This design was run with a modified .lib file in place of the original IHP SG13G2 PDK's. Gate delays, capacitances and power were changed (see the excerpt below), so these are not the results of the original IHP SG13G2. The PDK's .lef, .gds and wire RC files are unchanged.

$ cat src/rtl/sdio_cis_reader.sv
// Host-side SDIO CIS tuple walker: follows the code/link/body chain, extracts MANFID/FUNCE fn0.
// Optional ack watchdog enabled by defining SDIO_CIS_TIMEOUT_EN.
module sdio_cis_reader #(
    parameter int unsigned MAX_TUPLES = 64
`ifdef SDIO_CIS_TIMEOUT_EN
    ,
    parameter int unsigned ACK_TIMEOUT = 255
`endif
) (
    input  logic        clk,
    input  logic        rst,
    input  logic        i_start,
    input  logic [16:0] i_cis_ptr,
    output logic        o_rd_stb,
    output logic [16:0] o_rd_addr,
    input  logic        i_rd_ack,
    input  logic [7:0]  i_rd_data,
    output logic        o_busy,
    output logic        o_done,
    output logic        o_err,
    output logic [1:0]  o_err_code,
    output logic [15:0] o_manf_id,
    output logic [15:0] o_card_id,
    output logic [15:0] o_fn0_blk_size,
    output logic [7:0]  o_tuple_count
);

    localparam logic [17:0] ADDR_MAX = 18'h17FFF;
    localparam logic [7:0]  MAX_CNT  = 8'(MAX_TUPLES);

    typedef enum logic [2:0] {
        StIdle, StRdCode, StRdLink, StRdBody, StSkip, StDone, StErr
    } state_e;

    state_e      state_q;
    logic [17:0] addr_q;
    logic [17:0] body_start_q;
    logic [7:0]  code_q;
    logic [7:0]  link_q;
    logic [1:0]  idx_q;
    logic        funce_ok_q;
    logic [1:0]  err_pend_q;

    logic rd_state;
    logic rd_done;
    logic tmo_hit;

    assign rd_state = (state_q == StRdCode) || (state_q == StRdLink) || (state_q == StRdBody);
    assign rd_done  = o_rd_stb && i_rd_ack;

`ifdef SDIO_CIS_TIMEOUT_EN
    logic [15:0] tmo_q;

    assign tmo_hit = o_rd_stb && !i_rd_ack && (tmo_q == 16'(ACK_TIMEOUT - 1));

    always_ff @(posedge clk or posedge rst) begin
        if (rst) begin
            tmo_q <= '0;
        end else if (o_rd_stb && !i_rd_ack) begin
            tmo_q <= tmo_q + 16'd1;
        end else begin
            tmo_q <= '0;
        end
    end
`else
    // Without the watchdog the walker waits for i_rd_ack indefinitely.
    assign tmo_hit = 1'b0;
`endif

    always_ff @(posedge clk or posedge rst) begin
        if (rst) begin
            state_q        <= StIdle;
            addr_q         <= '0;
            body_start_q   <= '0;
            code_q         <= '0;
            link_q         <= '0;
            idx_q          <= '0;
            funce_ok_q     <= 1'b0;
            err_pend_q     <= '0;
            o_rd_stb       <= 1'b0;
            o_rd_addr      <= '0;
            o_busy         <= 1'b0;
            o_done         <= 1'b0;
            o_err          <= 1'b0;
            o_err_code     <= '0;
            o_manf_id      <= '0;
            o_card_id      <= '0;
            o_fn0_blk_size <= '0;
            o_tuple_count  <= '0;
        end else begin
            o_done <= 1'b0;

            // Issue a read whenever a read state has nothing outstanding; the range check gates it.
            if (rd_state && !o_rd_stb) begin
                if (addr_q > ADDR_MAX) begin
                    err_pend_q <= 2'd2;
                    state_q    <= StErr;
                end else begin
                    o_rd_stb  <= 1'b1;
                    o_rd_addr <= addr_q[16:0];
                end
            end else if (tmo_hit) begin
                o_rd_stb   <= 1'b0;
                err_pend_q <= 2'd1;
                state_q    <= StErr;
            end

            if (rd_done) begin
                o_rd_stb <= 1'b0;
            end

            case (state_q)
                StIdle: begin
                    if (i_start) begin
                        addr_q         <= {1'b0, i_cis_ptr};
                        o_err          <= 1'b0;
                        o_err_code     <= '0;
                        o_tuple_count  <= '0;
                        o_manf_id      <= '0;
                        o_card_id      <= '0;
                        o_fn0_blk_size <= '0;
                        o_busy         <= 1'b1;
                        state_q        <= StRdCode;
                    end
                end
                StRdCode: begin
                    if (rd_done) begin
                        if (i_rd_data == 8'h00) begin
                            addr_q <= addr_q + 18'd1;
                        end else if (i_rd_data == 8'hFF) begin
                            state_q <= StDone;
                        end else if (o_tuple_count == MAX_CNT) begin
                            err_pend_q <= 2'd3;
                            state_q    <= StErr;
                        end else begin
                            code_q        <= i_rd_data;
                            o_tuple_count <= o_tuple_count + 8'd1;
                            addr_q        <= addr_q + 18'd1;
                            state_q       <= StRdLink;
                        end
                    end
                end
                StRdLink: begin
                    if (rd_done) begin
                        if (i_rd_data == 8'hFF) begin
                            state_q <= StDone;
                        end else begin
                            link_q       <= i_rd_data;
                            addr_q       <= addr_q + 18'd1;
                            body_start_q <= addr_q + 18'd1;
                            idx_q        <= '0;
                            funce_ok_q   <= 1'b1;
                            if ((code_q == 8'h20 && i_rd_data >= 8'd4) ||
                                (code_q == 8'h22 && i_rd_data >= 8'd3)) begin
                                state_q <= StRdBody;
                            end else begin
                                state_q <= StSkip;
                            end
                        end
                    end
                end
                StRdBody: begin
                    if (rd_done) begin
                        addr_q <= addr_q + 18'd1;
                        idx_q  <= idx_q + 2'd1;
                        if (code_q == 8'h20) begin
                            case (idx_q)
                                2'd0:    o_manf_id[7:0]  <= i_rd_data;
                                2'd1:    o_manf_id[15:8] <= i_rd_data;
                                2'd2:    o_card_id[7:0]  <= i_rd_data;
                                default: o_card_id[15:8] <= i_rd_data;
                            endcase
                            if (idx_q == 2'd3) begin
                                state_q <= StSkip;
                            end
                        end else begin
                            // Only FUNCE type 0x00 (function 0 extension) carries the block size.
                            case (idx_q)
                                2'd0: funce_ok_q <= (i_rd_data == 8'h00);
                                2'd1: if (funce_ok_q) o_fn0_blk_size[7:0] <= i_rd_data;
                                default: if (funce_ok_q) o_fn0_blk_size[15:8] <= i_rd_data;
                            endcase
                            if (idx_q == 2'd2) begin
                                state_q <= StSkip;
                            end
                        end
                    end
                end
                StSkip: begin
                    addr_q  <= body_start_q + {10'b0, link_q};
                    state_q <= StRdCode;
                end
                StDone: begin
                    o_done  <= 1'b1;
                    o_busy  <= 1'b0;
                    state_q <= StIdle;
                end
                StErr: begin
                    o_err      <= 1'b1;
                    o_err_code <= err_pend_q;
                    o_done     <= 1'b1;
                    o_busy     <= 1'b0;
                    state_q    <= StIdle;
                end
                default: state_q <= StIdle;
            endcase
        end
    end

endmodule

$ cat config.mk
export PLATFORM = ihp-sg13g2
export DESIGN_NAME = sdio_cis_reader
export DESIGN_NICKNAME = d
export VERILOG_FILES = /design/src/rtl/sdio_cis_reader.sv
export SDC_FILE = /design/constraint.sdc
export NUM_CORES = 1
export LEC_CHECK = 0
export BUFFER_PORTS_ARGS = -buffer_cell sg13g2_buf_2
export CORE_ASPECT_RATIO = 1.2
export CORE_MARGIN = 25
export CORE_UTILIZATION = 55
export DETAILED_ROUTE_END_ITERATION = 10
export GPL_TIMING_DRIVEN = 0
export LIB_FILES = /design/modified/sg13g2_stdcell_typ_1p20V_25C.lib
export PLACE_DENSITY = 0.82
export SLEW_MARGIN = 20
export SYNTH_ARGS = -nofsm -noshare
export SYNTH_HDL_FRONTEND = slang
export SYNTH_SLANG_ARGS = --single-unit
$ cat constraint.sdc
create_clock -name clk -period 4.9 [get_ports clk]
set_input_delay 0.98 -clock clk [delete_from_list [all_inputs] [get_ports clk]]
set_output_delay 0.98 -clock clk [all_outputs]
set_load 0.005 [all_outputs]
$ cat ihp-sg13g2_excerpts/config.mk
# From ihp-sg13g2/config.mk (excerpt)
# The design's config.mk overrides what is set with ?=.
export DONT_USE_CELLS += \
sg13g2_lgcp_1 \
sg13g2_sighold \
sg13g2_slgcp_1 \
sg13g2_dfrbp_2
export MIN_ROUTING_LAYER    ?= Metal2
export MAX_ROUTING_LAYER    ?= Metal5
$ cat ihp-sg13g2_excerpts/tech.lef
# From ihp-sg13g2/lef/sg13g2_tech.lef (excerpt)
LAYER Metal1
  TYPE ROUTING ;
  DIRECTION HORIZONTAL ;
  PITCH 0.42 ;
  WIDTH 0.16 ;
END Metal1
LAYER Metal2
  TYPE ROUTING ;
  DIRECTION VERTICAL ;
  PITCH 0.48 ;
  WIDTH 0.20 ;
END Metal2
LAYER Metal3
  TYPE ROUTING ;
  DIRECTION HORIZONTAL ;
  PITCH 0.42 ;
  WIDTH 0.20 ;
END Metal3
LAYER Metal4
  TYPE ROUTING ;
  DIRECTION VERTICAL ;
  PITCH 0.48 ;
  WIDTH 0.20 ;
END Metal4
LAYER Metal5
  TYPE ROUTING ;
  DIRECTION HORIZONTAL ;
  PITCH 0.42 ;
  WIDTH 0.20 ;
END Metal5
# From ihp-sg13g2/lef/sg13g2_stdcell.lef (excerpt)
SITE CoreSite
  CLASS CORE ;
  SIZE 0.48 BY 3.78 ;
END CoreSite
$ cat ihp-sg13g2_excerpts/setRC.tcl
# From ihp-sg13g2/setRC.tcl (excerpt)
# kohm/um and pF/um, for estimates until the routed wires are extracted.
set_layer_rc -layer Metal2 -resistance 2.53519E-03 -capacitance 1.69121E-04
set_layer_rc -layer Metal3 -resistance 1.54329E-03 -capacitance 1.82832E-04
set_layer_rc -layer Metal4 -resistance 6.31424E-04 -capacitance 1.66454E-04
set_layer_rc -layer Metal5 -resistance 6.84051E-04 -capacitance 8.57431E-05
set_wire_rc -signal -resistance 2.07259E-03 -capacitance 1.73072E-04
set_wire_rc -clock -resistance 2.48603E-03 -capacitance 1.44812E-04
$ cat ihp-sg13g2_excerpts/modified/cells.lib
/* Modified .lib (not the original IHP SG13G2 values) */
/* Excerpt of the modified library that the flow read. Cells: for some kinds of gate, the type with
   the most total area after synthesis (run 1). It also covers part of the worst setup path after
   synthesis (run 1). Some of that path's arcs have their delay table, with only the index points
   near the path's slews and loads. Of an arc's conditions, only those that set its delay on the
   path are kept. The other tables are samples, cut to their first index points. Everything else is
   left out. */
/* /design/modified/sg13g2_stdcell_typ_1p20V_25C.lib (modified) */
library (sg13g2_stdcell_typ_1p20V_25C) {
  delay_model : table_lookup;
  capacitive_load_unit (1,pf);
  leakage_power_unit : "1pW";
  time_unit : "1ns";
  voltage_unit : "1V";
  nom_voltage : 1.2;
  power_lut_template (POWER_7x7ds1) {
    variable_1 : input_transition_time;
    variable_2 : total_output_net_capacitance;
  }
  lu_table_template (TIMING_DELAY_7x7ds1) {
    variable_1 : input_net_transition;
    variable_2 : total_output_net_capacitance;
  }
  power_lut_template (passive_POWER_7x1ds1) {
    variable_1 : input_transition_time;
  }
  cell (sg13g2_a21oi_1) {
    area : 9.072;
    cell_leakage_power : 80.1339;
    pin (Y) {
      direction : "output";
      function : "!((A1*A2)+B1)";
    }
    pin (A1) {
      direction : "input";
      capacitance : 0.00358656;
    }
    pin (A2) {
      direction : "input";
      capacitance : 0.00362889;
    }
    pin (B1) {
      direction : "input";
      capacitance : 0.00342517;
    }
  }
  cell (sg13g2_a22oi_1) {
    area : 10.8486;
    pin (Y) {
      direction : "output";
      function : "!((A1*A2)+(B1*B2))";
      timing () {
        related_pin : "A2";
        timing_sense : negative_unate;
        timing_type : combinational;
        when : "(A1 * B1)";
        cell_fall (TIMING_DELAY_7x7ds1) {
          index_1 ("0.0186, 0.0966");
          index_2 ("0.001, 0.0234, 0.039");
          values ( \
            "0.0488661, 0.144786, 0.209632", \
            "0.0793568, 0.182491, 0.247743" \
          );
        }
      }
    }
    pin (A1) {
      direction : "input";
      capacitance : 0.0036933;
    }
    pin (A2) {
      direction : "input";
      capacitance : 0.00368387;
    }
    pin (B1) {
      direction : "input";
      capacitance : 0.00361507;
    }
    pin (B2) {
      direction : "input";
      capacitance : 0.00358831;
    }
  }
  cell (sg13g2_and2_1) {
    area : 9.072;
    cell_leakage_power : 61.9245;
    pin (X) {
      direction : "output";
      function : "(A*B)";
      timing () {
        related_pin : "A";
        timing_sense : positive_unate;
        timing_type : combinational;
        cell_rise (TIMING_DELAY_7x7ds1) {
          index_1 ("0.0186, 0.0966");
          index_2 ("0.001, 0.0234");
          values ( \
            "0.0855238, 0.174256", \
            "0.127048, 0.217036" \
          );
        }
      }
    }
    pin (A) {
      direction : "input";
      capacitance : 0.00266969;
    }
    pin (B) {
      direction : "input";
      capacitance : 0.00266293;
    }
  }
  cell (sg13g2_buf_16) {
    area : 45.36;
    pin (X) {
      direction : "output";
      function : "A";
      timing () {
        related_pin : "A";
        timing_sense : positive_unate;
        timing_type : combinational;
        cell_fall (TIMING_DELAY_7x7ds1) {
          index_1 ("0.0186, 0.0966, 0.174");
          index_2 ("0.001, 0.3744");
          values ( \
            "0.103522, 0.212478", \
            "0.164257, 0.275336", \
            "0.204583, 0.319011" \
          );
        }
      }
    }
    pin (A) {
      direction : "input";
      capacitance : 0.0144924;
    }
  }
  cell (sg13g2_buf_8) {
    area : 23.5872;
    cell_leakage_power : 623.421;
    pin (X) {
      direction : "output";
      function : "A";
      timing () {
        related_pin : "A";
        timing_sense : positive_unate;
        timing_type : combinational;
        cell_rise (TIMING_DELAY_7x7ds1) {
          index_1 ("0.0186, 0.0966");
          index_2 ("0.001, 0.1872, 0.312");
          values ( \
            "0.0916275, 0.211086, 0.283028", \
            "0.153633, 0.27502, 0.346717" \
          );
        }
      }
    }
    pin (A) {
      direction : "input";
      capacitance : 0.00728091;
    }
  }
  cell (sg13g2_dfrbpq_1) {
    area : 48.9888;
    cell_leakage_power : 229.732;
    pin (Q) {
      direction : "output";
      function : "IQ";
      timing () {
        related_pin : "CLK";
        timing_sense : non_unate;
        timing_type : rising_edge;
        cell_rise (TIMING_DELAY_7x7ds1) {
          index_1 ("0.0186, 0.0966");
          index_2 ("0.001, 0.0234");
          values ( \
            "0.154749, 0.21934", \
            "0.191944, 0.257105" \
          );
        }
      }
    }
    pin (CLK) {
      direction : "input";
      capacitance : 0.00307434;
      internal_power () {
        rise_power (passive_POWER_7x1ds1) {
          index_1 ("0.0186, 0.0966");
          values ( \
            "0.0167911, 0.016204" \
          );
        }
      }
    }
    pin (D) {
      direction : "input";
      capacitance : 0.00157578;
    }
    pin (RESET_B) {
      direction : "input";
      capacitance : 0.00564619;
    }
    ff (IQ,IQN) {
      clear : "RESET_B'";
      clocked_on : "CLK";
      next_state : "D";
    }
  }
  cell (sg13g2_inv_1) {
    area : 5.4432;
    cell_leakage_power : 56.0728;
    pin (Y) {
      direction : "output";
      function : "!(A)";
      timing () {
        related_pin : "A";
        timing_sense : negative_unate;
        timing_type : combinational;
        cell_rise (TIMING_DELAY_7x7ds1) {
          index_1 ("0.0186, 0.0966, 0.174");
          index_2 ("0.001, 0.0234");
          values ( \
            "0.0257059, 0.106121", \
            "0.0497917, 0.159224", \
            "0.0618241, 0.201288" \
          );
        }
      }
    }
    pin (A) {
      direction : "input";
      capacitance : 0.00255203;
    }
  }
  cell (sg13g2_mux2_1) {
    area : 18.144;
    cell_leakage_power : 204.461;
    pin (X) {
      direction : "output";
      function : "(!S*A0)+(S*A1)";
      timing () {
        related_pin : "A0";
        timing_sense : positive_unate;
        timing_type : combinational;
        cell_rise (TIMING_DELAY_7x7ds1) {
          index_1 ("0.0186, 0.0966, 0.174");
          index_2 ("0.001, 0.0234, 0.039");
          values ( \
            "0.0816506, 0.154637, 0.200513", \
            "0.118354, 0.191684, 0.23766", \
            "0.14333, 0.217583, 0.263707" \
          );
        }
      }
      internal_power () {
        related_pin : "S";
        rise_power (POWER_7x7ds1) {
          index_1 ("0.0186, 0.0966, 0.174");
          index_2 ("0.001, 0.0234");
          values ( \
            "0.011709, 0.0122", \
            "0.0115912, 0.0120573", \
            "0.011551, 0.0119257" \
          );
        }
      }
    }
    pin (A0) {
      direction : "input";
      capacitance : 0.00233566;
    }
    pin (A1) {
      direction : "input";
      capacitance : 0.00242307;
    }
    pin (S) {
      direction : "input";
      capacitance : 0.00424226;
    }
  }
  cell (sg13g2_nand2_1) {
    area : 7.2576;
    cell_leakage_power : 53.6221;
    pin (Y) {
      direction : "output";
      function : "!(A*B)";
    }
    pin (A) {
      direction : "input";
      capacitance : 0.00251076;
    }
    pin (B) {
      direction : "input";
      capacitance : 0.00259096;
    }
  }
  cell (sg13g2_nand3_1) {
    area : 9.072;
    pin (Y) {
      direction : "output";
      function : "!(A*B*C)";
      timing () {
        related_pin : "A";
        timing_sense : negative_unate;
        timing_type : combinational;
        cell_rise (TIMING_DELAY_7x7ds1) {
          index_1 ("0.0186, 0.0966");
          index_2 ("0.001, 0.0234");
          values ( \
            "0.0345851, 0.120673", \
            "0.0665472, 0.178697" \
          );
        }
      }
    }
    pin (A) {
      direction : "input";
      capacitance : 0.0025054;
    }
    pin (B) {
      direction : "input";
      capacitance : 0.00261826;
    }
    pin (C) {
      direction : "input";
      capacitance : 0.00259188;
    }
  }
  cell (sg13g2_nor2_1) {
    area : 7.2576;
    cell_leakage_power : 69.6557;
    pin (Y) {
      direction : "output";
      function : "!(A+B)";
    }
    pin (A) {
      direction : "input";
      capacitance : 0.0026758;
    }
    pin (B) {
      direction : "input";
      capacitance : 0.00256877;
    }
  }
  cell (sg13g2_nor3_2) {
    area : 16.3296;
    pin (Y) {
      direction : "output";
      function : "!(A+B+C)";
      timing () {
        related_pin : "A";
        timing_sense : negative_unate;
        timing_type : combinational;
        cell_rise (TIMING_DELAY_7x7ds1) {
          index_1 ("0.0186, 0.0966");
          index_2 ("0.001, 0.0468");
          values ( \
            "0.0663294, 0.260787", \
            "0.0901459, 0.286777" \
          );
        }
      }
    }
    pin (A) {
      direction : "input";
      capacitance : 0.00506853;
    }
    pin (B) {
      direction : "input";
      capacitance : 0.00506158;
    }
    pin (C) {
      direction : "input";
      capacitance : 0.00490323;
    }
  }
  cell (sg13g2_o21ai_1) {
    area : 9.072;
    cell_leakage_power : 106.378;
    pin (Y) {
      direction : "output";
      function : "!((A1+A2)*B1)";
      timing () {
        related_pin : "A1";
        timing_sense : negative_unate;
        timing_type : combinational;
        cell_rise (TIMING_DELAY_7x7ds1) {
          index_1 ("0.0186, 0.0966");
          index_2 ("0.001, 0.0234, 0.039");
          values ( \
            "0.0848887, 0.284006, 0.42035", \
            "0.121092, 0.325161, 0.461863" \
          );
        }
      }
      internal_power () {
        related_pin : "B1";
        rise_power (POWER_7x7ds1) {
          index_1 ("0.0186, 0.0966, 0.174");
          index_2 ("0.001, 0.0234");
          values ( \
            "0.00257195, 0.00335189", \
            "0.00233903, 0.00299344", \
            "0.00256422, 0.00277375" \
          );
        }
      }
    }
    pin (A1) {
      direction : "input";
      capacitance : 0.00320297;
    }
    pin (A2) {
      direction : "input";
      capacitance : 0.00317357;
    }
    pin (B1) {
      direction : "input";
      capacitance : 0.00304915;
    }
  }
  cell (sg13g2_or2_1) {
    area : 9.072;
    cell_leakage_power : 103.406;
    pin (X) {
      direction : "output";
      function : "(A+B)";
      timing () {
        related_pin : "A";
        timing_sense : positive_unate;
        timing_type : combinational;
        cell_rise (TIMING_DELAY_7x7ds1) {
          index_1 ("0.0186, 0.0966");
          index_2 ("0.001, 0.0234");
          values ( \
            "0.0546757, 0.118671", \
            "0.0907245, 0.155227" \
          );
        }
      }
    }
    pin (A) {
      direction : "input";
      capacitance : 0.00251812;
    }
    pin (B) {
      direction : "input";
      capacitance : 0.00234306;
    }
  }
  cell (sg13g2_xnor2_1) {
    area : 14.5152;
    cell_leakage_power : 161.657;
    pin (Y) {
      direction : "output";
      function : "!(A^B)";
      timing () {
        related_pin : "A";
        timing_sense : non_unate;
        timing_type : combinational;
        cell_rise (TIMING_DELAY_7x7ds1) {
          index_1 ("0.0186, 0.0966, 0.174");
          index_2 ("0.001, 0.0234");
          values ( \
            "0.0592917, 0.203192", \
            "0.0893122, 0.238255", \
            "0.107961, 0.26854" \
          );
        }
      }
    }
    pin (A) {
      direction : "input";
      capacitance : 0.00579044;
    }
    pin (B) {
      direction : "input";
      capacitance : 0.00524096;
    }
  }
}
The following results are with the modified .lib, not the original.
== Cells and area after synthesis (run 1), for the excerpt's cell types ==
Instances and area
  dfrbpq_1: count 139, area of all instances 6809.4 um2
  mux2_1: count 83, area of all instances 1506.0 um2
  o21ai_1: count 78, area of all instances 707.6 um2
  nand2_1: count 83, area of all instances 602.4 um2
  buf_8: count 18, area of all instances 424.6 um2
  nor2_1: count 56, area of all instances 406.4 um2
  a21oi_1: count 41, area of all instances 372.0 um2
  nand3_1: count 35, area of all instances 317.5 um2
  xnor2_1: count 21, area of all instances 304.8 um2
  and2_1: count 25, area of all instances 226.8 um2
  a22oi_1: count 15, area of all instances 162.7 um2
  inv_1: count 18, area of all instances 98.0 um2
  or2_1: count 7, area of all instances 63.5 um2
  buf_16: count 1, area of all instances 45.4 um2
  nor3_2: count 2, area of all instances 32.7 um2
  other types (21): count 204, area of all instances 2244.4 um2
  all cells: count 826, area of all instances 14324.1 um2

== Worst setup path after synthesis (run 1), arc by arc ==
Ideal clock, no wire load.
Launch
  path kind: input to register
  arrival at the input port: 0.9800 ns
Arcs
  buf_4: timing arc A->X, transitions fall->fall, slew at the input 0.0000 ns, fanout 6, output load 0.0150 pF, cell delay 0.1036 ns
  nor2_1: timing arc A->Y, transitions fall->rise, slew at the input 0.0425 ns, fanout 2, output load 0.0054 pF, cell delay 0.0716 ns
  nand3_1: timing arc C->Y, transitions rise->fall, slew at the input 0.0636 ns, fanout 1, output load 0.0030 pF, cell delay 0.1140 ns
  buf_4: timing arc A->X, transitions fall->fall, slew at the input 0.0836 ns, fanout 5, output load 0.0124 pF, cell delay 0.1667 ns
  nand3_1: timing arc A->Y, transitions fall->rise, slew at the input 0.0441 ns, fanout 1, output load 0.0074 pF, cell delay 0.0721 ns
  buf_8: timing arc A->X, transitions rise->rise, slew at the input 0.0729 ns, fanout 8, output load 0.0216 pF, cell delay 0.1482 ns
  nand3_1: timing arc B->Y, transitions rise->fall, slew at the input 0.0439 ns, fanout 1, output load 0.0072 pF, cell delay 0.1346 ns
  buf_8: timing arc A->X, transitions fall->fall, slew at the input 0.1218 ns, fanout 7, output load 0.0330 pF, cell delay 0.1965 ns
  buf_16: timing arc A->X, transitions fall->fall, slew at the input 0.0516 ns, fanout 10, output load 0.0323 pF, cell delay 0.1384 ns
  nor3_2: timing arc A->Y, transitions fall->rise, slew at the input 0.0379 ns, fanout 1, output load 0.0037 pF, cell delay 0.0839 ns
  a22oi_1: timing arc A2->Y, transitions rise->fall, slew at the input 0.0627 ns, fanout 1, output load 0.0016 pF, cell delay 0.0687 ns
At the end point
  arrival time: 2.2784 ns
  data required time: 4.7726 ns
  setup slack: 2.4942 ns

The following results are with the modified .lib, not the original.
==> summary.txt, run 1 <==
Outcome
  • Status: complete, but fails checks
  • Failing checks: fanout limit

STA
  • Final Max Tran Viols: 0
  • Max-fanout violation count: 1
  • Worst clock skew: 18.59 ps
  • Unrepaired setup endpoints after global routing: false
  • Setup TNS: 0 ps
  • Hold Vio Cnt, Final: 0
  • Max frequency: 316.2 MHz
  • Slew of the pin with the lowest slew margin: 550.6 ps
  • Final setup viols: 0
  • Final Worst Setup Slack: 1737 ps
  • Rel. slew slack: 0.7804
  • Fin crit period: 3163 ps
  • Fin crit share: 0.6454

Power
  • Pwr dens: 424.1 nW/um^2
  • Flop pwr share: 0.457
  • Cell Int Power: 5.807 mW
  • Switching Share: 0.2113
  • Clock group share of total power: 0.240
  • Comb power frac: 0.303
  • Maximum VDD drop: 0.004402 V
  • Static leakage: 450.3 nW
  • Sw power: 1.556 mW

Place
  • Place WS: 1697 ps
  • Placed cell areas: 15700 um^2
  • RePlAce Congestion: 0.5609
  • IO Port Bufs: 105
  • Post-DP HPWL: 23910 um
  • Placed Cells: 989

Finish
  • Area growth, synth to finish: 21.20%
  • Final nets: 1069
  • Filler cells: 1161
  • Post-layout instance count excluding filler cells: 1049
  • Share of layout cells above drive strength 1: 0.2250
  • Most frequent cells in the layout: dfrbpq_1, buf_2, buf_1
  • Commonest non-fill, non-tap cell in the layout: dfrbpq_1
  • Diode count: 0
  • Final core utilization: 0.6798
  • Fin area: 17360 um^2

Floorplanning
  • Initial Util: 0.5609
  • Core area: 25540 um^2
  • Die H: 226.8 um
  • Tapcells: 0
  • FP Rows: 46
  • Die width: 197.3 um
  • I/O pins: 108
  • Die area: 44750 um^2

Detailed routing
  • Post-route ant nets: 0
  • Drt total wl: 32750 um
  • Vias per inst: 6.622
  • DRC Markers: 0
  • Vias: 6947
  • DR iter-0 viols: 532
  • DR pass1 iterations: 5
  • Drt wl/cell: 31.22 um
  • Metal3 wire len: 13770 um
  • Metal4 Wirelength: 2374 um
  • Metal2 wire length: 16480 um

Worst setup path
  • Critical Path Most Common Cell: buf_1
  • Kind of critical path: flop to flop
  • Worst Reg-to-Reg Cells: 12
  • Worst EP arrival: 3660 ps
  • Reg2Reg Setup Slack: 1740 ps
  • Crit path max fanout: 8
  • Slowest cell on crit path: buf_1
  • CP startpoint kind: flop
  • Slowest stage delay, CP: 470 ps
  • Worst R2R End: o_rd_addr[8]$_DFFE_PP0P_
  • Critical path required time: 5390 ps
  • Crit-path cells: buf_8, buf_1, inv_2, buf_1, nand2_1, buf_4, nor4_2, buf_8, buf_1, buf_8, buf_1, mux2_1
  • Crit end category: flop
  • Worst R2R Start: state_q[2]$_DFF_PP0_

Synthesis
  • Yosys cell types: 36
  • Mapped Nets: 855
  • Synth Register Bits: 139
  • Cells after Synth: 826
  • Seq/Total Area, Yosys: 0.4754
  • Syn_area_per_cell: 17.34 um^2
  • Dominant synthesized flop cell: dfrbpq_1
  • Yosys Warn Count: 1
  • Synthesized cell area: 14320 um^2

Clock network
  • Clock slew at the register clock pins of the worst setup and hold paths: 40 ps
  • Post-CTS Resized: 0
  • Clock Sinks: 139
  • Post-CTS setup buffer count: 0
  • Skew-Pair Late Insertion Delay: 620 ps
  • CTS Hold Bufs: 0
  • TritonCTS clock tree: built
  • Clk buf depth: 3
  • Root buf cell: buf_8
  • CTS Buf Count: 49
  • H-tree level count: 5

Global route
  • Overflow after GRT: 0
  • Initial antenna violation count: 0
  • GR Util All Layers: 0.09651
  • Vias in the first global route: 6869
  • First-pass GRT wire length: 49150 um
  • Largest net degree at the start of global routing: 17

Worst hold path
  • Hold depth: 2
  • Hold Path Sink: o_err_code[0]$_DFFE_PP0P_
  • Hold Crit Class: flop to flop
  • Min-delay src: err_pend_q[0]$_DFF_PP0_

Job
  • Max Cap Viol: 0
-- critical path: cells and delay by family (launching register included) --
family | cells | cell delay, ps
simple gates | 2 | 280
flops | 1 | 180
buf+inv | 9 | 2300
mux | 1 | 270
-- area by class of cell --
class | instances | area [um^2] | area share
clock buffers | 60 | 1664 | 0.09583
inverters | 19 | 105.2 | 0.006061
repair buffers | 163 | 1374 | 0.07911
multi-input cells | 579 | 6267 | 0.3610
flip-flops and latches | 139 | 6809 | 0.3922
plain buffers | 89 | 1143 | 0.06584
-- cells in the mapped netlist (19+ instances only) --
library cell | n | share of area
nand2_1 | 83 | 0.042
and2_1 | 25 | 0.016
nor3_1 | 20 | 0.013
a21oi_1 | 41 | 0.026
o21ai_1 | 78 | 0.049
xnor2_1 | 21 | 0.021
nand4_1 | 19 | 0.014
mux2_1 | 83 | 0.11
nand3_1 | 35 | 0.022
dfrbpq_1 | 139 | 0.48
buf_2 | 27 | 0.017
nor2_1 | 56 | 0.028
buf_1 | 27 | 0.014
-- metrics by stage --
| stage | power [mW] | hold slack (ps) |
|---|---|---|
| 6_report | 7.363 | 314.2 |
| 5_1_grt | 7.624 | 327.3 |
| 4_1_cts | 7.360 | 313.7 |
| 3_5_place_dp | 5.597 | 298.8 |
| 3_3_place_gp | 5.509 | 291.0 |
| 2_1_floorplan | 4.966 | 278.7 |
-- sequential cells by signal (all words and copies together) (netlist names) --
| register | cells |
|---|---|
| o_manf_id | 16 |
| o_done | 1 |
| o_err_code | 2 |
| idx_q | 2 |
| funce_ok_q | 1 |
| link_q | 8 |
| addr_q | 18 |
| o_rd_stb | 1 |
| state_q | 3 |
| o_tuple_count | 8 |
| err_pend_q | 2 |
| body_start_q | 18 |
| o_rd_addr | 17 |
| o_err | 1 |
| o_fn0_blk_size | 16 |
| o_busy | 1 |
| code_q | 8 |
| o_card_id | 16 |
-- power groups by stage --
stage	registers (mW)	logic, mW	clock network [mW]
6_report	3.37	2.23	1.76
3_3_place_gp	3.42	2.09	0
4_1_cts	3.37	2.23	1.77
3_5_place_dp	3.40	2.20	0
5_1_grt	3.40	2.40	1.83
2_1_floorplan	3.39	1.57	0
-- worst max path at each step --
stage	start	to	slack, ps	cells past startpoint
global route	state_q[2]$_DFF_PP0_	o_rd_addr[8]$_DFFE_PP0P_	1480	12
floorplan	rst	addr_q[0]$_DFFE_PP0P_	450	1
detailed placement	rst	link_q[3]$_DFFE_PP0P_	1700	6
CTS	state_q[2]$_DFF_PP0_	o_rd_addr[8]$_DFFE_PP0P_	1710	12
finish	state_q[2]$_DFF_PP0_	o_rd_addr[8]$_DFFE_PP0P_	1740	12
global placement	rst	o_tuple_count[7]$_DFFE_PP0P_	-680	2
-- layer usage --
metal,GRT usage,part of all wire
Metal2,0.2495,0.50
Metal3,0.1424,0.42
Metal5,0,0.0036
Metal4,0.006834,0.072
-- kinds of logic (layout without fill, tap and decap cells) --
group / count (synthesis) / in the layout / synth area share
AO/OA/AOI/OAI: 157 / 157 / 0.1084
flip-flops: 139 / 139 / 0.4754
buffers and inverters: 108 / 331 / 0.08715
AND/OR/NAND/NOR: 306 / 306 / 0.1905
XOR/XNOR: 33 / 33 / 0.03344
multiplexers: 83 / 83 / 0.1051
Note: power is estimated with default switching activity, not from simulation.
==> run 2: changes to the inputs <==
clock period = 3.25 ns   (was 4.9 ns; I/O delays follow)
The following results are with the modified .lib, not the original.
==> summary.txt, run 2 (synthesis results as in run 1) <==
Outcome
  • Status: complete, but fails checks (unchanged)
  • Failing checks: fanout limit (unchanged)

Clock network
  • Clock slew at the register clock pins of the worst setup and hold paths: 50 ps (was 40 ps)
  • Clk buf depth: 3 (unchanged)
  • Clock Sinks: 139 (unchanged)
  • H-tree level count: 5 (unchanged)
  • Skew-Pair Late Insertion Delay: 620 ps (about the same)
  • TritonCTS clock tree: built (unchanged)
  • CTS Hold Bufs: 0 (unchanged)
  • Root buf cell: buf_8 (unchanged)
  • Post-CTS setup buffer count: 0 (unchanged)
  • CTS Buf Count: 49 (unchanged)

STA
  • Final setup viols: 0 (unchanged)
  • Worst clock skew: 14.14 ps (was 18.59 ps)
  • Max-fanout violation count: 1 (unchanged)
  • Fin crit share: 0.9211 (was 0.6454)
  • Max frequency: 334.0 MHz (was 316.2 MHz)
  • Fin crit period: 2994 ps (was 3163 ps)
  • Worst hold margin: 313.7 ps (was 314.2 ps)
  • Hold Vio Cnt, Final: 0 (unchanged)
  • Slew of the pin with the lowest slew margin: 599.0 ps (was 550.6 ps)
  • Final Max Tran Viols: 0 (unchanged)
  • Unrepaired setup endpoints after global routing: false (unchanged)
  • Rel. slew slack: 0.7611 (was 0.7804)

Worst setup path
  • CP startpoint kind: flop (unchanged)
  • CP bufs+invs: 10 (was 9)
  • Critical Path Most Common Cell: buf_8 (was buf_1)
  • Crit path launch: state_q[0]$_DFF_PP0_ (was state_q[2]$_DFF_PP0_)
  • Slowest cell on crit path: buf_1 (unchanged)
  • Crit-path cells: buf_8, buf_8, or2_1, buf_8, buf_1, nand2_1, buf_4, buf_1, nor4_2, buf_8, buf_2, buf_8, buf_2, mux2_1 (was buf_8, buf_1, inv_2, buf_1, nand2_1, buf_4, nor4_2, buf_8, buf_1, buf_8, buf_1, mux2_1)
  • Worst R2R Start: state_q[0]$_DFF_PP0_ (was state_q[2]$_DFF_PP0_)
  • Crit path max fanout: 8 (unchanged)
  • Kind of critical path: flop to flop (unchanged)
  • Crit end category: flop (unchanged)
  • Worst EP arrival: 3490 ps (was 3660 ps)
  • Slowest stage delay, CP: 290 ps (was 470 ps)
  • Critical path required time: 3750 ps (was 5390 ps)
  • Reg2Reg Setup Slack: 260 ps (was 1740 ps)
  • CP delay by family, top: buffers and inverters (unchanged)

Finish
  • Post-layout instance count excluding filler cells: 1050 (was 1049)
  • Commonest non-fill, non-tap cell in the layout: dfrbpq_1 (unchanged)
  • Final nets: 1070 (was 1069)
  • Filler cells: 1168 (was 1161)
  • Share of layout cells above drive strength 1: 0.2286 (was 0.2250)
  • Most frequent cells in the layout: dfrbpq_1, buf_2, nand2_1, buf_1, mux2_1 (was dfrbpq_1, buf_2, buf_1)
  • Fin area: 17380 um^2 (was 17360 um^2)
  • Sequential cell area: 6809 um^2 (unchanged)
  • Diode count: 0 (unchanged)
  • Area growth, synth to finish: 21.30% (was 21.20%)
  • Multi-input gate area: 6267 um^2 (unchanged)
  • Largest registers: addr_q (18), body_start_q (18), o_rd_addr (17) (unchanged)
  • Final core utilization: 0.6804 (was 0.6798)

Global route
  • Initial antenna violation count: 0 (unchanged)
  • GR Util All Layers: 0.09812 (was 0.09651)
  • First-pass GRT wire length: 49770 um (was 49150 um)
  • Overflow after GRT: 0 (unchanged)
  • Vias in the first global route: 6889 (was 6869)
  • Largest net degree at the start of global routing: 17 (unchanged)

Detailed routing
  • Drt total wl: 33110 um (was 32750 um)
  • DR pass1 iterations: 5 (unchanged)
  • Vias per inst: 6.624 (was 6.622)
  • Metal2 wire length: 16820 um (was 16480 um)
  • Drt wl/cell: 31.54 um (was 31.22 um)
  • Post-route ant nets: 0 (unchanged)
  • Metal3 wire len: 13690 um (was 13770 um)
  • DR iter-0 viols: 612 (was 532)
  • DRC Markers: 0 (unchanged)
  • Metal4 Wirelength: 2472 um (was 2374 um)
  • Vias: 6955 (was 6947)

Floorplanning
  • Die area: 44750 um^2 (unchanged)
  • Die width: 197.3 um (unchanged)
  • I/O pins: 108 (unchanged)
  • Initial Util: 0.5609 (unchanged)
  • FP Rows: 46 (unchanged)
  • Core area: 25540 um^2 (unchanged)
  • Die H: 226.8 um (unchanged)
  • Tapcells: 0 (unchanged)

Worst hold path
  • Hold Crit Class: input pin to flop (was flop to flop)
  • Min-delay src: i_rd_data[1] (was err_pend_q[0]$_DFF_PP0_)

Power
  • Maximum VDD drop: 0.01095 V (was 0.004402 V)
  • Pwr dens: 639.5 nW/um^2 (was 424.1 nW/um^2)
  • Static leakage: 450.7 nW (was 450.3 nW)

Place
  • RePlAce Congestion: 0.5640 (was 0.5609)
  • IO Port Bufs: 105 (unchanged)
  • Placed cell areas: 15710 um^2 (was 15700 um^2)
  • Post-DP HPWL: 23930 um (was 23910 um)
  • Placed Cells: 990 (was 989)

Job
  • Max Cap Viol: 0 (unchanged)
==> run 2: cell types whose count changed in the layout (fill, tap and decap cells not counted) <==
cell   previous run  this run
buf_1            85        83
inv_2             1         2
buf_2           132       135
inv_1            18        17
==> run 2: final cells by class <==
| type | count | share of cell area |
|---|---|---|
| plain buffers | 89 | 0.06578 |
| clock buffers | 60 | 0.09575 |
| inverters | 19 | 0.006161 |
| multi-input cells | 579 | 0.3607 |
| flip-flops and latches | 139 | 0.3919 |
| repair buffers | 164 | 0.07977 |
==> run 2: timing repair <==
item                                    CTS  global route
gates resized for setup                   2             1
endpoints found under the hold margin     0             0
endpoints found under the setup margin    8             8
==> run 2: path summary, 6_finish.rpt <==
path,cells past startpoint,end
max,14,o_rd_addr[0]$_DFFE_PP0P_
min,2,code_q[1]$_DFFE_PP0P_
max reg2reg,14,o_rd_addr[0]$_DFFE_PP0P_
min reg2reg,1,err_pend_q[0]$_DFF_PP0_
max in group asynchronous,7,addr_q[3]$_DFFE_PP0P_
min in group asynchronous,4,o_rd_addr[8]$_DFFE_PP0P_
==> run 2: power breakdown <==
group	internal, mW	switching (mW)
sequential	4.86	0.221
clock	2.03	0.630
combinational	1.86	1.50
total	8.76	2.35
==> run 2: metrics by stage <==
step                      TNS (ps)  power (mW)  setup WS (ps)
after global placement           0       8.272          70.30
final                            0       11.11          256.4
after detailed placement     -1512       8.430         -214.9
after floorplan                  0       7.462          732.6
after CTS                        0       11.11          51.93
after global routing             0       11.51          51.22
==> run 2: worst register-to-register path, stage delays in order (launching register included) <==
cell	delay, ps
dfrbpq_1	190
buf_8	120
buf_8	120
or2_1	80
buf_8	120
buf_1	290
nand2_1	150
buf_4	180
buf_1	270
nor4_2	190
buf_8	190
buf_2	240
buf_8	220
buf_2	290
mux2_1	230
==> run 2: metal layers <==
metal | up-vias | track usage | share of wire
Metal1 | 3402 | - | -
Metal2 | 3185 | 0.2576 | 0.51
Metal3 | 360 | 0.1412 | 0.41
Metal4 | 8 | 0.005943 | 0.075
Metal5 | - | 0.001328 | 0.0036
